This run uses the ASAP7 PDK with modified .lib files. The gates' delay, capacitance and power values were changed, so the results differ from those of the original ASAP7. The other PDK files (.lef, .gds, wire RC) are unchanged.

[src/rtl/multi_nb_sinal.sv]
// Sequential shift-add multiplier with run-time signed/unsigned mode and early exit.
// Operates on operand magnitudes; the sign is applied once at the end.
module multi_nb_sinal #(
  parameter int WA = 16,
  parameter int WB = 8
) (
  input  logic             clk,
  input  logic             rst,
  input  logic             inicio,
  input  logic             sinal,
  input  logic [WA-1:0]    multiplicando,
  input  logic [WB-1:0]    multiplicador,
  output logic [WA+WB-1:0] produto,
  output logic             estouro,
  output logic             fim,
  output logic             ocupado
);
  localparam int WP = WA + WB;

  typedef enum logic [1:0] {IDLE, CALC, AJUSTE, DONE} state_t;

  state_t          st;
  logic [WP-1:0]   mcand, acc;
  logic [WB-1:0]   mult;
  logic            neg, sinal_q;

  logic [WA-1:0]   abs_a;
  logic [WB-1:0]   abs_b;
  logic [WP-1:0]   res;
  logic [WB:0]     top_s;
  logic            ovf;

  // Most negative operand negates to itself, which reads correctly as unsigned 2^(W-1).
  always_comb begin
    abs_a = (sinal && multiplicando[WA-1]) ? -multiplicando : multiplicando;
    abs_b = (sinal && multiplicador[WB-1]) ? -multiplicador : multiplicador;
    res   = neg ? -acc : acc;
    top_s = res[WP-1:WA-1];
    if (sinal_q) ovf = !((top_s == '0) || (top_s == '1));
    else         ovf = (res[WP-1:WA] != '0);
  end

  always_ff @(posedge clk) begin
    if (!rst) begin
      st      <= IDLE;
      mcand   <= '0;
      acc     <= '0;
      mult    <= '0;
      neg     <= 1'b0;
      sinal_q <= 1'b0;
      produto <= '0;
      estouro <= 1'b0;
      fim     <= 1'b0;
      ocupado <= 1'b0;
    end else begin
      case (st)
        IDLE, DONE: begin
          if (inicio) begin
            sinal_q <= sinal;
            mcand   <= {{WB{1'b0}}, abs_a};
            mult    <= abs_b;
            neg     <= sinal & (multiplicando[WA-1] ^ multiplicador[WB-1]);
            acc     <= '0;
            fim     <= 1'b0;
            ocupado <= 1'b1;
            st      <= CALC;
          end
        end
        CALC: begin
          if (mult == '0) begin
            st <= AJUSTE;
          end else begin
            if (mult[0]) acc <= acc + mcand;
            mcand <= mcand << 1;
            mult  <= mult >> 1;
          end
        end
        AJUSTE: begin
          produto <= res;
          estouro <= ovf;
          fim     <= 1'b1;
          ocupado <= 1'b0;
          st      <= DONE;
        end
        default: st <= IDLE;
      endcase
    end
  end
endmodule

[config.mk]
export PLATFORM = asap7
export DESIGN_NAME = multi_nb_sinal
export DESIGN_NICKNAME = d
export VERILOG_FILES = /design/src/rtl/multi_nb_sinal.sv
export SDC_FILE = /design/constraint.sdc
export NUM_CORES = 1
export LEC_CHECK = 0
export BC_NLDM_LIB_FILES = /design/modified/asap7sc7p5t_AO_RVT_FF_nldm_211120.lib /design/modified/asap7sc7p5t_INVBUF_RVT_FF_nldm_220122.lib /design/modified/asap7sc7p5t_OA_RVT_FF_nldm_211120.lib /design/modified/asap7sc7p5t_SIMPLE_RVT_FF_nldm_211120.lib /design/modified/asap7sc7p5t_SEQ_RVT_FF_nldm_220123.lib
export BUFFER_PORTS_ARGS = -buffer_cell BUFx2_ASAP7_75t_R
export CAP_MARGIN = 20
export CORE_ASPECT_RATIO = 1.25
export CORE_MARGIN = 3
export CORE_UTILIZATION = 35
export CORNER = BC
export CTS_CLUSTER_DIAMETER = 10
export DETAILED_ROUTE_END_ITERATION = 16
export PLACE_DENSITY = 0.53
export SKIP_CTS_REPAIR_TIMING = 1
export SLEW_MARGIN = 10
export SYNTH_ARGS = -nofsm -noshare
export SYNTH_HDL_FRONTEND = slang
export SYNTH_SLANG_ARGS = --single-unit
export TNS_END_PERCENT = 20
[constraint.sdc]
# times in ps, capacitances in fF
create_clock -name clk -period 290 [get_ports clk]
set_input_delay 72.5 -clock clk [delete_from_list [all_inputs] [get_ports clk]]
set_output_delay 72.5 -clock clk [all_outputs]
set_load 3 [all_outputs]
[asap7_excerpts/config.mk]
# Some lines of asap7/config.mk
# A value set with ?= is a default, which the design's own settings replace.
export DONT_USE_CELLS          = *x1p*_ASAP7* *xp*_ASAP7*
export DONT_USE_CELLS          += SDF* ICG*
export MIN_ROUTING_LAYER       ?= M2
export MIN_CLK_ROUTING_LAYER   ?= M4
export MAX_ROUTING_LAYER       ?= M7
[asap7_excerpts/tech.lef]
# Some lines of asap7/lef/asap7_tech_1x_201209.lef
LAYER M2
  TYPE ROUTING ;
  DIRECTION HORIZONTAL ;
  WIDTH 0.018 ;
  PITCH 0.045 0.036 ;
END M2
LAYER M3
  TYPE ROUTING ;
  DIRECTION VERTICAL ;
  PITCH 0.036 ;
  WIDTH 0.018 ;
END M3
LAYER M4
  TYPE ROUTING ;
  DIRECTION HORIZONTAL ;
  PITCH 0.048 ;
  WIDTH 0.024 ;
END M4
LAYER M5
  TYPE ROUTING ;
  DIRECTION VERTICAL ;
  PITCH 0.048 ;
  WIDTH 0.024 ;
END M5
LAYER M6
  TYPE ROUTING ;
  DIRECTION HORIZONTAL ;
  PITCH 0.064 ;
  WIDTH 0.032 ;
END M6
LAYER M7
  TYPE ROUTING ;
  DIRECTION VERTICAL ;
  PITCH 0.064 ;
  WIDTH 0.032 ;
  TYPE ROUTING ;
  DIRECTION VERTICAL ;
END M7
# Some lines of asap7/lef/asap7sc7p5t_28_R_1x_220121a.lef
SITE asap7sc7p5t
  CLASS CORE ;
  SIZE 0.054 BY 0.270 ;
END asap7sc7p5t
[asap7_excerpts/setRC.tcl]
# Some lines of asap7/setRC.tcl
# kohm/um and fF/um, for estimates until the routed wires are extracted.
set_layer_rc -layer M2 -resistance 4.62311E-02 -capacitance 1.84542E-01
set_layer_rc -layer M3 -resistance 3.63251E-02 -capacitance 1.53955E-01
set_layer_rc -layer M4 -resistance 2.03083E-02 -capacitance 1.89434E-01
set_layer_rc -layer M5 -resistance 1.93005E-02 -capacitance 1.71593E-01
set_layer_rc -layer M6 -resistance 1.18619E-02 -capacitance 1.76146E-01
set_layer_rc -layer M7 -resistance 1.25311E-02 -capacitance 1.47030E-01
set_wire_rc -signal -resistance 3.23151E-02 -capacitance 1.73323E-01
set_wire_rc -clock -resistance 5.13971E-02 -capacitance 1.44549E-01
[asap7_excerpts/modified/cells.lib]
/* modified .lib: these are not the original PDK's values */
/* An excerpt, not the whole library; the values are the modified ones that the flow read. Cells:
   for some kinds of gate, the type with the most instances after synthesis of the first run. Some
   cells of the worst setup path after synthesis of the first run are included. Delay tables are
   given for some arcs of that path, cut to the rows and columns near its slews and loads. Where
   several tables fit an arc's edges, the slowest sets its delay; tables that set no delay on this
   path are left out. The other tables are samples, cut to their first index points. All files have
   the units and conditions of the first. Everything else is left out. */
/* /design/modified/asap7sc7p5t_AO_RVT_FF_nldm_211120.lib (modified) */
library (asap7sc7p5t_AO_RVT_FF_nldm_211120) {
  delay_model : table_lookup;
  capacitive_load_unit (1,ff);
  leakage_power_unit : "1pW";
  time_unit : "1ps";
  voltage_unit : "1V";
  input_threshold_pct_fall : 50;
  input_threshold_pct_rise : 50;
  nom_voltage : 0.77;
  output_threshold_pct_fall : 50;
  output_threshold_pct_rise : 50;
  slew_lower_threshold_pct_fall : 10;
  slew_lower_threshold_pct_rise : 10;
  slew_upper_threshold_pct_fall : 90;
  slew_upper_threshold_pct_rise : 90;
  lu_table_template (delay_template_7x7_x1) {
    variable_1 : input_net_transition;
    variable_2 : total_output_net_capacitance;
  }
  cell (AO21x1_ASAP7_75t_R) {
    area : 0.08748;
    leakage_power () {
      value : 36.9068;
    }
    pin (Y) {
      direction : output;
      function : "(A1 * A2) + (B)";
      max_capacitance : 46.08;
    }
    pin (A1) {
      direction : input;
      capacitance : 0.520807;
    }
    pin (A2) {
      direction : input;
      capacitance : 0.532705;
    }
    pin (B) {
      direction : input;
      capacitance : 0.532949;
    }
  }
  cell (AO221x1_ASAP7_75t_R) {
    area : 0.1458;
    pin (Y) {
      direction : output;
      function : "(A1 * A2) + (B1 * B2) + (C)";
      max_capacitance : 46.08;
      timing () {
        related_pin : "B1";
        timing_sense : positive_unate;
        timing_type : combinational;
        when : "(A1 * !A2 * B2 * !C)";
        cell_rise (delay_template_7x7_x1) {
          index_1 ("5, 10");
          index_2 ("0.72, 1.44");
          values ( \
            "9.48606, 10.945", \
            "10.2431, 11.6974" \
          );
        }
      }
    }
    pin (A1) {
      direction : input;
      capacitance : 0.440494;
    }
    pin (A2) {
      direction : input;
      capacitance : 0.411778;
    }
    pin (B1) {
      direction : input;
      capacitance : 0.479165;
    }
    pin (B2) {
      direction : input;
      capacitance : 0.451572;
    }
    pin (C) {
      direction : input;
      capacitance : 0.448906;
    }
  }
}
/* /design/modified/asap7sc7p5t_INVBUF_RVT_FF_nldm_220122.lib (modified) */
library (asap7sc7p5t_INVBUF_RVT_FF_nldm_211120) {
  lu_table_template (delay_template_7x7_x1) {
    variable_1 : input_net_transition;
    variable_2 : total_output_net_capacitance;
  }
  cell (BUFx2_ASAP7_75t_R) {
    area : 0.0729;
    leakage_power () {
      value : 55.6663;
    }
    pin (Y) {
      direction : output;
      function : "A";
      max_capacitance : 92.16;
      timing () {
        related_pin : "A";
        timing_sense : positive_unate;
        timing_type : combinational;
        cell_rise (delay_template_7x7_x1) {
          index_1 ("5, 10, 20");
          index_2 ("1.44, 2.88, 5.76");
          values ( \
            "7.31481, 8.63311, 10.9707", \
            "8.19375, 9.50868, 11.8477", \
            "9.75139, 11.0581, 13.3912" \
          );
        }
      }
    }
    pin (A) {
      direction : input;
      capacitance : 0.530879;
    }
  }
  cell (INVx1_ASAP7_75t_R) {
    area : 0.04374;
    leakage_power () {
      value : 15.6558;
    }
    pin (Y) {
      direction : output;
      function : "!A";
      max_capacitance : 46.08;
      timing () {
        related_pin : "A";
        timing_sense : negative_unate;
        timing_type : combinational;
        cell_rise (delay_template_7x7_x1) {
          index_1 ("5, 10, 20");
          index_2 ("0.72, 1.44");
          values ( \
            "4.01549, 5.54232", \
            "5.15819, 6.84248", \
            "6.77535, 9.01259" \
          );
        }
      }
    }
    pin (A) {
      direction : input;
      capacitance : 0.656367;
    }
  }
}
/* /design/modified/asap7sc7p5t_OA_RVT_FF_nldm_211120.lib (modified) */
library (asap7sc7p5t_OA_RVT_FF_nldm_211120) {
  lu_table_template (delay_template_7x7_x1) {
    variable_1 : input_net_transition;
    variable_2 : total_output_net_capacitance;
  }
  power_lut_template (power_template_7x7_x1) {
    variable_1 : input_transition_time;
    variable_2 : total_output_net_capacitance;
  }
  cell (OA211x2_ASAP7_75t_R) {
    area : 0.11664;
    leakage_power () {
      value : 82.4025;
    }
    pin (Y) {
      direction : output;
      function : "(A1 * B * C) + (A2 * B * C)";
      max_capacitance : 92.16;
      timing () {
        related_pin : "B";
        timing_sense : positive_unate;
        timing_type : combinational;
        when : "(A1 * !A2 * C)";
        cell_rise (delay_template_7x7_x1) {
          index_1 ("5, 10, 20");
          index_2 ("1.44, 2.88");
          values ( \
            "17.1874, 19.6587", \
            "18.064, 20.5346", \
            "19.9002, 22.3713" \
          );
        }
      }
      internal_power () {
        related_pin : "C";
        when : "(!A1 * A2 * B)";
        rise_power (power_template_7x7_x1) {
          index_1 ("5, 10");
          index_2 ("1.44, 2.88");
          values ( \
            "0.217684, 0.223375", \
            "0.215665, 0.221163" \
          );
        }
      }
    }
    pin (A1) {
      direction : input;
      capacitance : 0.557401;
    }
    pin (A2) {
      direction : input;
      capacitance : 0.587532;
    }
    pin (B) {
      direction : input;
      capacitance : 0.450128;
    }
    pin (C) {
      direction : input;
      capacitance : 0.460679;
    }
  }
}
/* /design/modified/asap7sc7p5t_SIMPLE_RVT_FF_nldm_211120.lib (modified) */
library (asap7sc7p5t_SIMPLE_RVT_FF_nldm_250407) {
  lu_table_template (delay_template_7x7) {
    variable_1 : input_net_transition;
    variable_2 : total_output_net_capacitance;
  }
  power_lut_template (power_template_7x7) {
    variable_1 : input_transition_time;
    variable_2 : total_output_net_capacitance;
  }
  cell (AND3x1_ASAP7_75t_R) {
    area : 0.08748;
    cell_leakage_power : 37.3997;
    leakage_power () {
      value : 37.3997;
    }
    pin (Y) {
      direction : output;
      function : "(A * B * C)";
      max_capacitance : 46.08;
      timing () {
        related_pin : "C";
        timing_sense : positive_unate;
        timing_type : combinational;
        cell_fall (delay_template_7x7) {
          index_1 ("10, 20");
          index_2 ("0.72, 1.44");
          values ( \
            "11.0063, 12.6451", \
            "13.4187, 15.0846" \
          );
        }
      }
    }
    pin (A) {
      direction : input;
      capacitance : 0.509591;
    }
    pin (B) {
      direction : input;
      capacitance : 0.477709;
    }
    pin (C) {
      direction : input;
      capacitance : 0.503425;
    }
  }
  cell (MAJx2_ASAP7_75t_R) {
    area : 0.13122;
    cell_leakage_power : 71.4868;
    leakage_power () {
      value : 71.4868;
    }
    pin (Y) {
      direction : output;
      function : "(A * B) + (A * C) + (B * C)";
      max_capacitance : 92.16;
      timing () {
        related_pin : "A";
        timing_sense : positive_unate;
        timing_type : combinational;
        cell_rise (delay_template_7x7) {
          index_1 ("5, 10, 20");
          index_2 ("1.44, 2.88");
          values ( \
            "10.5499, 12.1821", \
            "11.4668, 13.0964", \
            "13.2805, 14.9054" \
          );
        }
      }
    }
    pin (A) {
      direction : input;
      capacitance : 0.580878;
    }
    pin (B) {
      direction : input;
      capacitance : 1.10062;
    }
    pin (C) {
      direction : input;
      capacitance : 0.947813;
    }
  }
  cell (NAND2x1_ASAP7_75t_R) {
    area : 0.08748;
    cell_leakage_power : 55.4973;
    leakage_power () {
      value : 55.4973;
    }
    pin (Y) {
      direction : output;
      function : "(!A) + (!B)";
      max_capacitance : 46.08;
      timing () {
        related_pin : "A";
        timing_sense : negative_unate;
        timing_type : combinational;
        cell_rise (delay_template_7x7) {
          index_1 ("5, 10, 20");
          index_2 ("0.72, 1.44, 2.88");
          values ( \
            "7.21209, 9.0742, 12.6938", \
            "8.7364, 10.6096, 14.2539", \
            "11.4337, 13.6625, 17.4505" \
          );
        }
      }
    }
    pin (A) {
      direction : input;
      capacitance : 0.917133;
    }
    pin (B) {
      direction : input;
      capacitance : 0.918467;
    }
  }
  cell (NOR2x1_ASAP7_75t_R) {
    area : 0.08748;
    cell_leakage_power : 19.7253;
    leakage_power () {
      value : 19.7253;
    }
    pin (Y) {
      direction : output;
      function : "(!A * !B)";
      max_capacitance : 46.08;
      timing () {
        related_pin : "A";
        timing_sense : negative_unate;
        timing_type : combinational;
        cell_rise (delay_template_7x7) {
          index_1 ("5, 10");
          index_2 ("0.72, 1.44, 2.88");
          values ( \
            "4.25595, 5.44087, 7.75843", \
            "5.02041, 6.24315, 8.57231" \
          );
        }
      }
    }
    pin (A) {
      direction : input;
      capacitance : 0.762608;
    }
    pin (B) {
      direction : input;
      capacitance : 0.772933;
    }
  }
  cell (OR3x1_ASAP7_75t_R) {
    area : 0.08748;
    cell_leakage_power : 45.8682;
    leakage_power () {
      value : 45.8682;
    }
    pin (Y) {
      direction : output;
      function : "(A) + (B) + (C)";
      max_capacitance : 46.08;
    }
    pin (A) {
      direction : input;
      capacitance : 0.601399;
    }
    pin (B) {
      direction : input;
      capacitance : 0.564132;
    }
    pin (C) {
      direction : input;
      capacitance : 0.594567;
    }
  }
  cell (OR4x1_ASAP7_75t_R) {
    area : 0.10206;
    pin (Y) {
      direction : output;
      function : "(A) + (B) + (C) + (D)";
      max_capacitance : 46.08;
      timing () {
        related_pin : "D";
        timing_sense : positive_unate;
        timing_type : combinational;
        cell_fall (delay_template_7x7) {
          index_1 ("10, 20, 40");
          index_2 ("1.44, 2.88");
          values ( \
            "21.861, 25.3875", \
            "22.9966, 26.5229", \
            "24.8249, 28.4021" \
          );
        }
      }
    }
    pin (A) {
      direction : input;
      capacitance : 0.604376;
    }
    pin (B) {
      direction : input;
      capacitance : 0.564553;
    }
    pin (C) {
      direction : input;
      capacitance : 0.563347;
    }
    pin (D) {
      direction : input;
      capacitance : 0.580008;
    }
  }
  cell (OR5x1_ASAP7_75t_R) {
    area : 0.11664;
    pin (Y) {
      direction : output;
      function : "(A) + (B) + (C) + (D) + (E)";
      max_capacitance : 46.08;
      timing () {
        related_pin : "E";
        timing_sense : positive_unate;
        timing_type : combinational;
        cell_fall (delay_template_7x7) {
          index_1 ("5, 10");
          index_2 ("0.72, 1.44, 2.88");
          values ( \
            "23.6312, 26.0125, 29.8762", \
            "24.2579, 26.6333, 30.5052" \
          );
        }
      }
    }
    pin (A) {
      direction : input;
      capacitance : 0.521953;
    }
    pin (B) {
      direction : input;
      capacitance : 0.48068;
    }
    pin (C) {
      direction : input;
      capacitance : 0.478836;
    }
    pin (D) {
      direction : input;
      capacitance : 0.47921;
    }
    pin (E) {
      direction : input;
      capacitance : 0.516717;
    }
  }
  cell (XOR2x2_ASAP7_75t_R) {
    area : 0.16038;
    cell_leakage_power : 97.7864;
    leakage_power () {
      value : 97.7864;
    }
    pin (Y) {
      direction : output;
      function : "(A * !B) + (!A * B)";
      max_capacitance : 92.16;
      timing () {
        related_pin : "B";
        timing_sense : non_unate;
        timing_type : combinational;
        cell_rise (delay_template_7x7) {
          index_1 ("5, 10");
          index_2 ("1.44, 2.88, 5.76");
          values ( \
            "18.0548, 20.0446, 23.4497", \
            "19.298, 21.2935, 24.69" \
          );
        }
      }
      internal_power () {
        related_pin : "B";
        rise_power (power_template_7x7) {
          index_1 ("5, 10, 20");
          index_2 ("1.44, 2.88, 5.76");
          values ( \
            "1.11579, 1.12745, 1.14668", \
            "1.10523, 1.11924, 1.13445", \
            "1.09925, 1.11239, 1.12943" \
          );
        }
      }
    }
    pin (A) {
      direction : input;
      capacitance : 0.866369;
    }
    pin (B) {
      direction : input;
      capacitance : 0.941114;
    }
  }
}
/* /design/modified/asap7sc7p5t_SEQ_RVT_FF_nldm_220123.lib (modified) */
library (asap7sc7p5t_SEQ_RVT_FF_nldm_220123) {
  lu_table_template (delay_template_7x7) {
    variable_1 : input_net_transition;
    variable_2 : total_output_net_capacitance;
  }
  power_lut_template (passive_power_template_7x1) {
    variable_1 : input_transition_time;
  }
  cell (DFFHQNx1_ASAP7_75t_R) {
    area : 0.2916;
    leakage_power () {
      value : 70.8281;
    }
    pin (QN) {
      direction : output;
      function : "IQN";
      max_capacitance : 46.08;
      timing () {
        related_pin : "CLK";
        timing_sense : non_unate;
        timing_type : rising_edge;
        cell_rise (delay_template_7x7) {
          index_1 ("5, 10, 20");
          index_2 ("0.72, 1.44, 2.88");
          values ( \
            "20.2529, 22.2517, 25.5197", \
            "21.1967, 23.1716, 26.4433", \
            "22.735, 24.735, 28.0024" \
          );
        }
      }
    }
    pin (CLK) {
      direction : input;
      capacitance : 0.52201;
      internal_power () {
        when : "(!D * !QN)";
        fall_power (passive_power_template_7x1) {
          index_1 ("5, 10, 20");
          values ( \
            "0.861327, 0.854374, 0.848186" \
          );
        }
      }
    }
    pin (D) {
      direction : input;
      capacitance : 0.62135;
    }
    ff (IQN,IQNN) {
      clocked_on : "CLK";
      next_state : "!D";
    }
  }
}
The following results are with the modified .lib, not the original.
After elaboration in Yosys (flattened, before gate mapping)
Cells that the tools add are included.
W data, S select, Z words.
{ "totals": {"regBits": 87, "out_inout_bits": 27, "inputBits": 28} }
{ "op_classes": {"n_eq_ne": 8, "n_bitwise": 2, "mux": 21, "reduce_logical": 16, "n_addsub": 4} }
{ "op_table": {"columns": ["cell", "count"], "rows": [
  ["$mux W24", 6],
  ["$pmux W24 S2", 2],
  ["$add A24 B24 Y24", 1],
  ["$mux W8", 3],
  ["$neg A24 Y24", 1],
  ["$mux W16", 1],
  ["$neg A16 Y16", 1],
  ["$pmux W8 S2", 1],
  ["$eq A9 B9 Y1 const B", 1],
  ["$logic_not A9 Y1", 1],
  ["$logic_not A8 Y1", 1],
  ["$ne A2 B2 Y1 const B", 4],
  ["$neg A8 Y8", 1],
  ["$reduce_bool A8 Y1", 1],
  ["$pmux W2 S3", 1],
  ["$reduce_and A2 Y1", 3],
  ["$eq A2 B2 Y1 const B", 2],
  ["$mux W2", 2],
  ["$pmux W1 S2", 2],
  ["$reduce_and A4 Y1", 1],
  ["$reduce_bool A2 Y1", 2],
  ["$mux W1", 3],
  ["$reduce_and A3 Y1", 1],
  ["$eq A2 B1 Y1 const B", 1],
  ["7 further kinds", 8]
]} }

Depth between registers and ports, before layout
Gate-level depths: netlist of the first run.
{ "depth": {"depth_word": 6, "mapped_depth": 11, "depth_no_buf": 10} }

Worst setup path after synthesis of the first run
Ideal clock, no wire load.
{ "synth_path": {"path_kind": "input -> register", "start": "input multiplicando[4]", "end": "register mcand[14]", "t_arrival_ps": 224.6, "path_slack_ps": 56.3, "stages": 8, "path_buffers": 0, "cell_sequence": "OR5x1 -> OR4x1 -> OR4x1 -> OR4x1 -> AND3x1 -> XOR2x2 -> AO221x1 -> OA211x2"} }
{ "synth_between": {"elab_chain_len": 4} }
{ "synth_lines": {"columns": ["element", "line_no", "rtl"], "rows": [
  ["start, declared", "11", "input logic [WA-1:0] multiplicando,"],
  ["$neg A16 Y16", "35", "abs_a = (sinal && multiplicando[WA-1]) ? -multiplicando : multiplicando;"],
  ["$mux W16", "35", null],
  ["$mux W24", "58", "if (inicio) begin"],
  ["$pmux W24 S2", "56", "case (st)"],
  ["end signal, assigned", "60", "mcand <= {{WB{1'b0}}, abs_a};"],
  ["end signal, assigned", "74", "mcand <= mcand << 1;"],
  ["end, declared", "23", "logic [WP-1:0] mcand, acc;"]
]} }
Every way passes these cells. The select of a mux whose other input is x is not followed.
A chain may end at the register's enable or synchronous reset.

Worst setup path after layout of the first run
{ "layout_path": {"start": "register acc[1]", "end": "register acc[20]"} }
{ "layout_between": {"elab_chain_len": 4} }
{ "layout_lines": {"columns": ["element", "line_no", "rtl"], "rows": [
  ["start, declared", "23", null],
  ["start signal, assigned", "73", "if (mult[0]) acc <= acc + mcand;"],
  ["$add A24 B24 Y24", "73", null],
  ["$mux W24", "73", null],
  ["$mux W24", "70", "if (mult == '0) begin"],
  ["$pmux W24 S2", "56", null]
]} }
Every way passes these cells. The select of a mux whose other input is x is not followed.

The excerpt's cells in the synthesized netlist of the first run
{ "synth_cell_usage": {"columns": ["cell_type", "count", "total_area_um2"], "rows": [
  ["DFFHQNx1", 87, 25.369],
  ["BUFx2", 70, 5.103],
  ["AO21x1", 65, 5.686],
  ["OA211x2", 63, 7.348],
  ["INVx1", 61, 2.668],
  ["AND3x1", 56, 4.899],
  ["XOR2x2", 46, 7.377],
  ["NOR2x1", 44, 3.849],
  ["NAND2x1", 42, 3.674],
  ["OR3x1", 41, 3.587],
  ["MAJx2", 16, 2.100],
  ["OR4x1", 8, 0.816],
  ["OR5x1", 6, 0.700],
  ["AO221x1", 4, 0.583],
  ["other types (24)", 230, 27.031],
  ["all cells", 839, 100.792]
]} }

Cell delays on the worst setup path before layout of the first run
Ideal clock, no wire load.
{ "synth_launch": {"path_kind": "input -> register", "input_arrival_ps": 72.5} }
{ "synth_arcs": {"columns": ["cell_type", "pins", "edge_in_out", "in_slew_ps", "output_load_fF", "arc_delay_ps"], "rows": [
  ["OR5x1", "E -> Y", "fall -> fall", 0.0, 2.26, 27.6],
  ["OR4x1", "D -> Y", "fall -> fall", 14.6, 2.26, 24.4],
  ["OR4x1", "D -> Y", "fall -> fall", 13.3, 2.26, 24.2],
  ["OR4x1", "D -> Y", "fall -> fall", 13.3, 1.61, 22.6],
  ["AND3x1", "C -> Y", "fall -> fall", 10.9, 0.94, 11.7],
  ["XOR2x2", "B -> Y", "fall -> rise", 6.0, 0.48, 17.0],
  ["AO221x1", "B1 -> Y", "rise -> rise", 4.7, 0.45, 8.9],
  ["OA211x2", "B -> Y", "rise -> rise", 4.6, 0.62, 15.7]
]} }
{ "synth_path_end": {"t_arrival_ps": 224.6, "required_time_ps": 281.0, "path_slack_ps": 56.3} }

The following results are with the modified .lib, not the original.
==> flow_summary.ini, run 1 <==
[run_status]
status = finished clean

[timing]
min_period_ps = 226
rsz0062_at_grt = false
hold_viol_final = 0
finalSetupViolCount = 0
slew_violations = 0
worstMarginPinSlew_ps = 105
clock.fmax_mhz = 4430
tns_ps = 0
skew_ps = 4.32
slew_headroom_pct = 67.3
post-route-period-util_pct = 77.9

[grt]
grt_max_degree = 59
grt_pass1_vias = 6502
grt_pass1_wl_mm = 3.47
track_usage_pct = 5.03
overflow = 0

[clock_network]
cts_tree = built
clk_pin_slew_ps = 18
clock_sinks = 87
cts_root_buffer = BUFx4
clk_latency_ps = 30
cts_max_level = 3
cts_max_path_buffers = 2
cts_made_buffers = 9

[synthesis]
avgSynthCellArea_sq_um = 0.120
synth.distinct_cells = 38
synth_xor_area_share_pct = 11.6
ys_seq_area_share_pct = 25.2
netlist.area_leader.share_pct = 25.2
synthSimpleGateAreaFrac_pct = 26.2
netlist_area_sq_um = 101
yosys-top-cells-area = DFFHQNx1 25%, XOR2x2 7.3%, OA211x2 7.3%, AO21x1 5.6%, OA21x2 5.5%
synth-adder-area-share_pct = 2.29
synthCells = 839
yosys_warnings = 1
synth_compound_area_share_pct = 26.4
synth_seq_cells = 87
synth_comb_area_leader = compound AO/OA/AOI/OAI gates
syn_nets = 868
yosys.area.top_type = DFFHQNx1

[final_layout]
final_nets = 866
drive_above_1_share_pct = 40.5
final_common_cell = DFFHQNx1
n_antenna_cell = 0
multi_input_area_sq_um = 67.0
ff_latch_area_sq_um = 25.4
fin_util_pct = 37.4
area_delta_synth_final_pct = 4.63
final_cell_mix = 87 x DFFHQNx1, 65 x AO21x1, 63 x OA211x2, 61 x INVx1, 56 x AND3x1
fillers = 1448

[drt]
vias_per_cell = 7.46
vias = 7313
route.m4.wl_um = 176
drt.antenna.violating_nets = 0
drtIter0Drc = 162
dr.pass1.iters = 4
dr_wl_m3_mm = 1.05
routedWlPerCell_um = 2.32
drc = 0
routed_wl_mm = 2.27
wl_m2_mm = 1.02

[run]
drv_cap = 0

[critical_path]
critical_path_arrival_ps = 250
timing.critical_path.buf_inv = 1
crit_chain = INVx1 -> FAx1 -> MAJx2 -> OA221x2 -> OR3x1 -> OA221x2 -> OR4x1 -> AND5x1 -> OR4x1 -> OA21x2
crit_path_start_kind = flop
crit_type = reg -> reg
cpLargestDelayFamily = simple AND/OR/NAND/NOR gates
crit_slowest_cell = DFFHQNx1
cp.required_ps = 314
max_stage_delay_ps = 33
critPathMaxFanout = 9
cp-end-kind = flop

[power]
internal_power_mw = 1.06
total_power_mw = 1.60
power_frac_comb_pct = 37.0
power_density_mw_per_mm2 = 15200
peakVddDrop_v = 0.00366
p_clk_share_pct = 17.1
p_sw_mw = 0.544
swShare_pct = 33.9
seqPwrFrac_pct = 45.9
total_leakage_power_nw = 42.7

[floorplanning]
start_util_pct = 35.8
rows = 69
die_area_sq_um = 529
die_w_um = 21.2
core_sq_um = 282
die_h_um = 25.0
io-pin-count = 55

[placed_design]
hpwl_mm = 1.71
portBuffers = 54
gp_congestion = 0.542

[worst_hold_path]
hold_class = reg -> reg
logic make-up (layout without fill, tap and decap cells):
kind of cell,Yosys count,count (layout)
simple gates,285,285
compound gates,239,239
buf+inv,138,141
flops,87,87
xor+xnor,73,73
fa+ha+maj,17,17
power by group through the flow:
stage / logic (mW) / clock network [mW] / registers, mW
finish: 0.593 / 0.274 / 0.736
global route: 0.626 / 0.292 / 0.741
CTS: 0.600 / 0.281 / 0.737
detailed placement: 0.599 / 0 / 0.754
global placement: 0.598 / 0 / 0.754
floorplan: 0.571 / 0 / 0.707
Yosys cell counts (all sizes together):
library cell	count
DFFHQN	87
BUF	77
AO21	65
OA211	63
INV	61
AND3	56
OA21	54
XOR2	46
NOR2	44
NAND2	42
OR3	41
AND2	33
XNOR2	27
AND4	23
MAJ	16
OAI21	16
AND5	15
OR2	14
AOI21	9
OR4	8
AOI211	7
OR5	6
OA22	5
OAI22	5
AO221	4
AO32	4
AOI221	2
NAND3	2
OA221	2
AO22	1
AOI22	1
FA	1
NOR3	1
OA31	1
flip-flops by register name (all words and copies together), names as in the netlist:
signal,flops
st,2
acc,24
neg,1
ocupado,1
mcand,24
mult,8
fim,1
sinal_q,1
estouro,1
produto,24
final cells by class:
cell class,instances,share of cell area [%]
Clock inverter,6,0.525
Timing Repair Buffer,64,4.62
Inverter,61,2.53
Tap cell,138,3.82
Multi-Input combinational cell,614,63.5
Sequential cell,87,24.1
Clock buffer,10,0.940
worst paths after layout:
path / from / end / slack, ps / cells past startpoint
max reg2reg: acc[1] / acc[20] / 64 / 10
min: mult[0] / mult[0] / 25 / 1
min reg2reg: mult[0] / mult[0] / 25 / 1
max: acc[1] / acc[20] / 64 / 10
per-stage QoR:
| step | hold slack [ps] | area [sq um] | worst slack (ps) | instances |
|---|---|---|---|---|
| 2_1_floorplan | 24.0 | 101 | 56.3 | 839 |
| 3_3_place_gp | 25.3 | 104 | 42.8 | 964 |
| 3_5_place_dp | 25.4 | 104 | 42.5 | 964 |
| 4_1_cts | 25.7 | 105 | 64.8 | 980 |
| 5_1_grt | 26.9 | 105 | 59.4 | 980 |
| 6_report | 25.4 | 105 | 64.2 | 980 |
per-layer routing:
metal | track usage, % | share of wire [%]
M2 | 11.9 | 45
M4 | 1.74 | 7.7
M7 | 0 | 0
M3 | 9.71 | 46
M5 | 1.03 | 1.1
M6 | 0 | 0
No activity file was read; power rests on OpenSTA's default activity.
==> run 2: changes to the inputs <==
clock period = 220 ps   (was 290 ps; I/O delays follow)
The following results are with the modified .lib, not the original.
==> flow_summary.ini, run 2 (synthesis results as in run 1) <==
[grt]
track_usage_pct = 5.17
grt_pass1_wl_mm = 3.54
overflow = 0
grt_pass1_vias = 6647
grt_max_degree = 100

[placed_design]
portBuffers = 54
hpwl_mm = 1.75
dpl.cell_count = 1003
gp_congestion = 0.544

[clock_network]
cts_max_level = 3
cts_tree = built
cts_made_buffers = 9
cts_max_path_buffers = 2
cts_root_buffer = BUFx4
clk_pin_slew_ps = 14
clk_latency_ps = 28
clock_sinks = 87

[final_layout]
top_regs = acc x24, mcand x24, produto x24
drive_above_1_share_pct = 43.1
area_delta_synth_final_pct = 8.01
final_common_cell = DFFHQNx1
final_cell_mix = 87 x DFFHQNx1, 65 x AO21x1, 63 x OA211x2, 61 x INVx1, 56 x AND3x1
fin_cells = 1019
fin_util_pct = 38.6
final_nets = 905
n_antenna_cell = 0

[floorplanning]
die_area_sq_um = 529
rows = 69
io-pin-count = 55
start_util_pct = 35.8
die_w_um = 21.2
core_sq_um = 282
die_h_um = 25.0

[power]
power_density_mw_per_mm2 = 19800
p_clk_share_pct = 16.8
internal_power_mw = 1.43
p_sw_mw = 0.727
total_power_mw = 2.16
swShare_pct = 33.7
peakVddDrop_v = 0.00487
seqPwrFrac_pct = 43.4
power_frac_comb_pct = 39.7
total_leakage_power_nw = 45.9

[critical_path]
crit_slowest_cell = OA221x2
crit_type = reg -> reg
crit_path_start_kind = flop
cp.required_ps = 244
max_stage_delay_ps = 26
critical_path_arrival_ps = 233
cp-end-kind = flop
crit_chain = INVx1 -> FAx1 -> MAJx2 -> OA221x2 -> OR3x1 -> OA221x2 -> OR4x1 -> AND5x1 -> OR4x1 -> OA21x2
critPathMaxFanout = 3

[timing]
skew_ps = 2.69
tns_ps = 0
finalSetupViolCount = 0
worstMarginPinSlew_ps = 111
post-route-period-util_pct = 94.9
slew_headroom_pct = 65.4
min_period_ps = 209
rsz0062_at_grt = false
hold_viol_final = 0
slew_violations = 0
clock.fmax_mhz = 4790

[drt]
routedWlPerCell_um = 2.26
vias_per_cell = 7.27
drtIter0Drc = 150
drc = 0
dr.pass1.iters = 4
drt.antenna.violating_nets = 0
vias = 7413
routed_wl_mm = 2.30

[run_status]
status = finished clean

[worst_hold_path]
hold_class = reg -> reg

[run]
drv_cap = 0
==> run 2: cell types whose count changed in the layout (fill, tap and decap cells not counted) <==
cell,previous run,this run
BUFx3,9,48
==> run 2: layer usage <==
layer | wire (um) | track usage, % | share of wire (%)
M2 | 1040 | 12.3 | 45
M5 | 40 | 1.22 | 1.7
M7 | 4 | 0 | 0.17
M4 | 181 | 1.89 | 7.9
M6 | 0 | 0 | 0
M3 | 1040 | 9.68 | 45
==> run 2: worst max-delay path, delay by kind of cell, from the launching register on <==
family	cells	cell delay, ps
compound gates	3	62
simple gates	4	79
fa+ha+maj	2	28
buf+inv	1	11
flops	1	24
==> run 2: final timing paths <==
kind | from | to | slack [ps] | cells after the start
min | mult[0] | mult[0] | 27 | 1
max | mcand[1] | acc[20] | 11 | 10
max reg2reg | mcand[1] | acc[20] | 11 | 10
min reg2reg | mult[0] | mult[0] | 27 | 1
==> run 2: area by class of cell <==
cell class | instances | area (sq um)
flip-flops and latches | 87 | 25.4
clock buffers | 10 | 0.991
repair buffers | 103 | 8.28
well taps | 138 | 4.02
clock inverters | 6 | 0.554
fillers | 1443 | 173
inverters | 61 | 2.67
multi-input cells | 614 | 67.0
==> run 2: power by group through the flow <==
| stage | Clock (mW) | Combinational [mW] | Sequential, mW |
|---|---|---|---|
| after floorplan | 0 | 0.752 | 0.932 |
| after global routing | 0.389 | 0.906 | 0.941 |
| final | 0.363 | 0.857 | 0.935 |
| after global placement | 0 | 0.863 | 0.959 |
| after CTS | 0.370 | 0.865 | 0.936 |
| after detailed placement | 0 | 0.864 | 0.959 |
==> run 2: stage by stage <==
| step | instance area, sq um | hold slack, ps | setup slack, ps |
|---|---|---|---|
| 6_report | 109 | 26.7 | 11.3 |
| 5_1_grt | 109 | 27.8 | 5.90 |
| 4_1_cts | 109 | 26.8 | 11.9 |
| 3_5_place_dp | 107 | 26.7 | -7.34 |
| 3_3_place_gp | 107 | 26.6 | -7.29 |
| 2_1_floorplan | 101 | 24.0 | 3.83 |
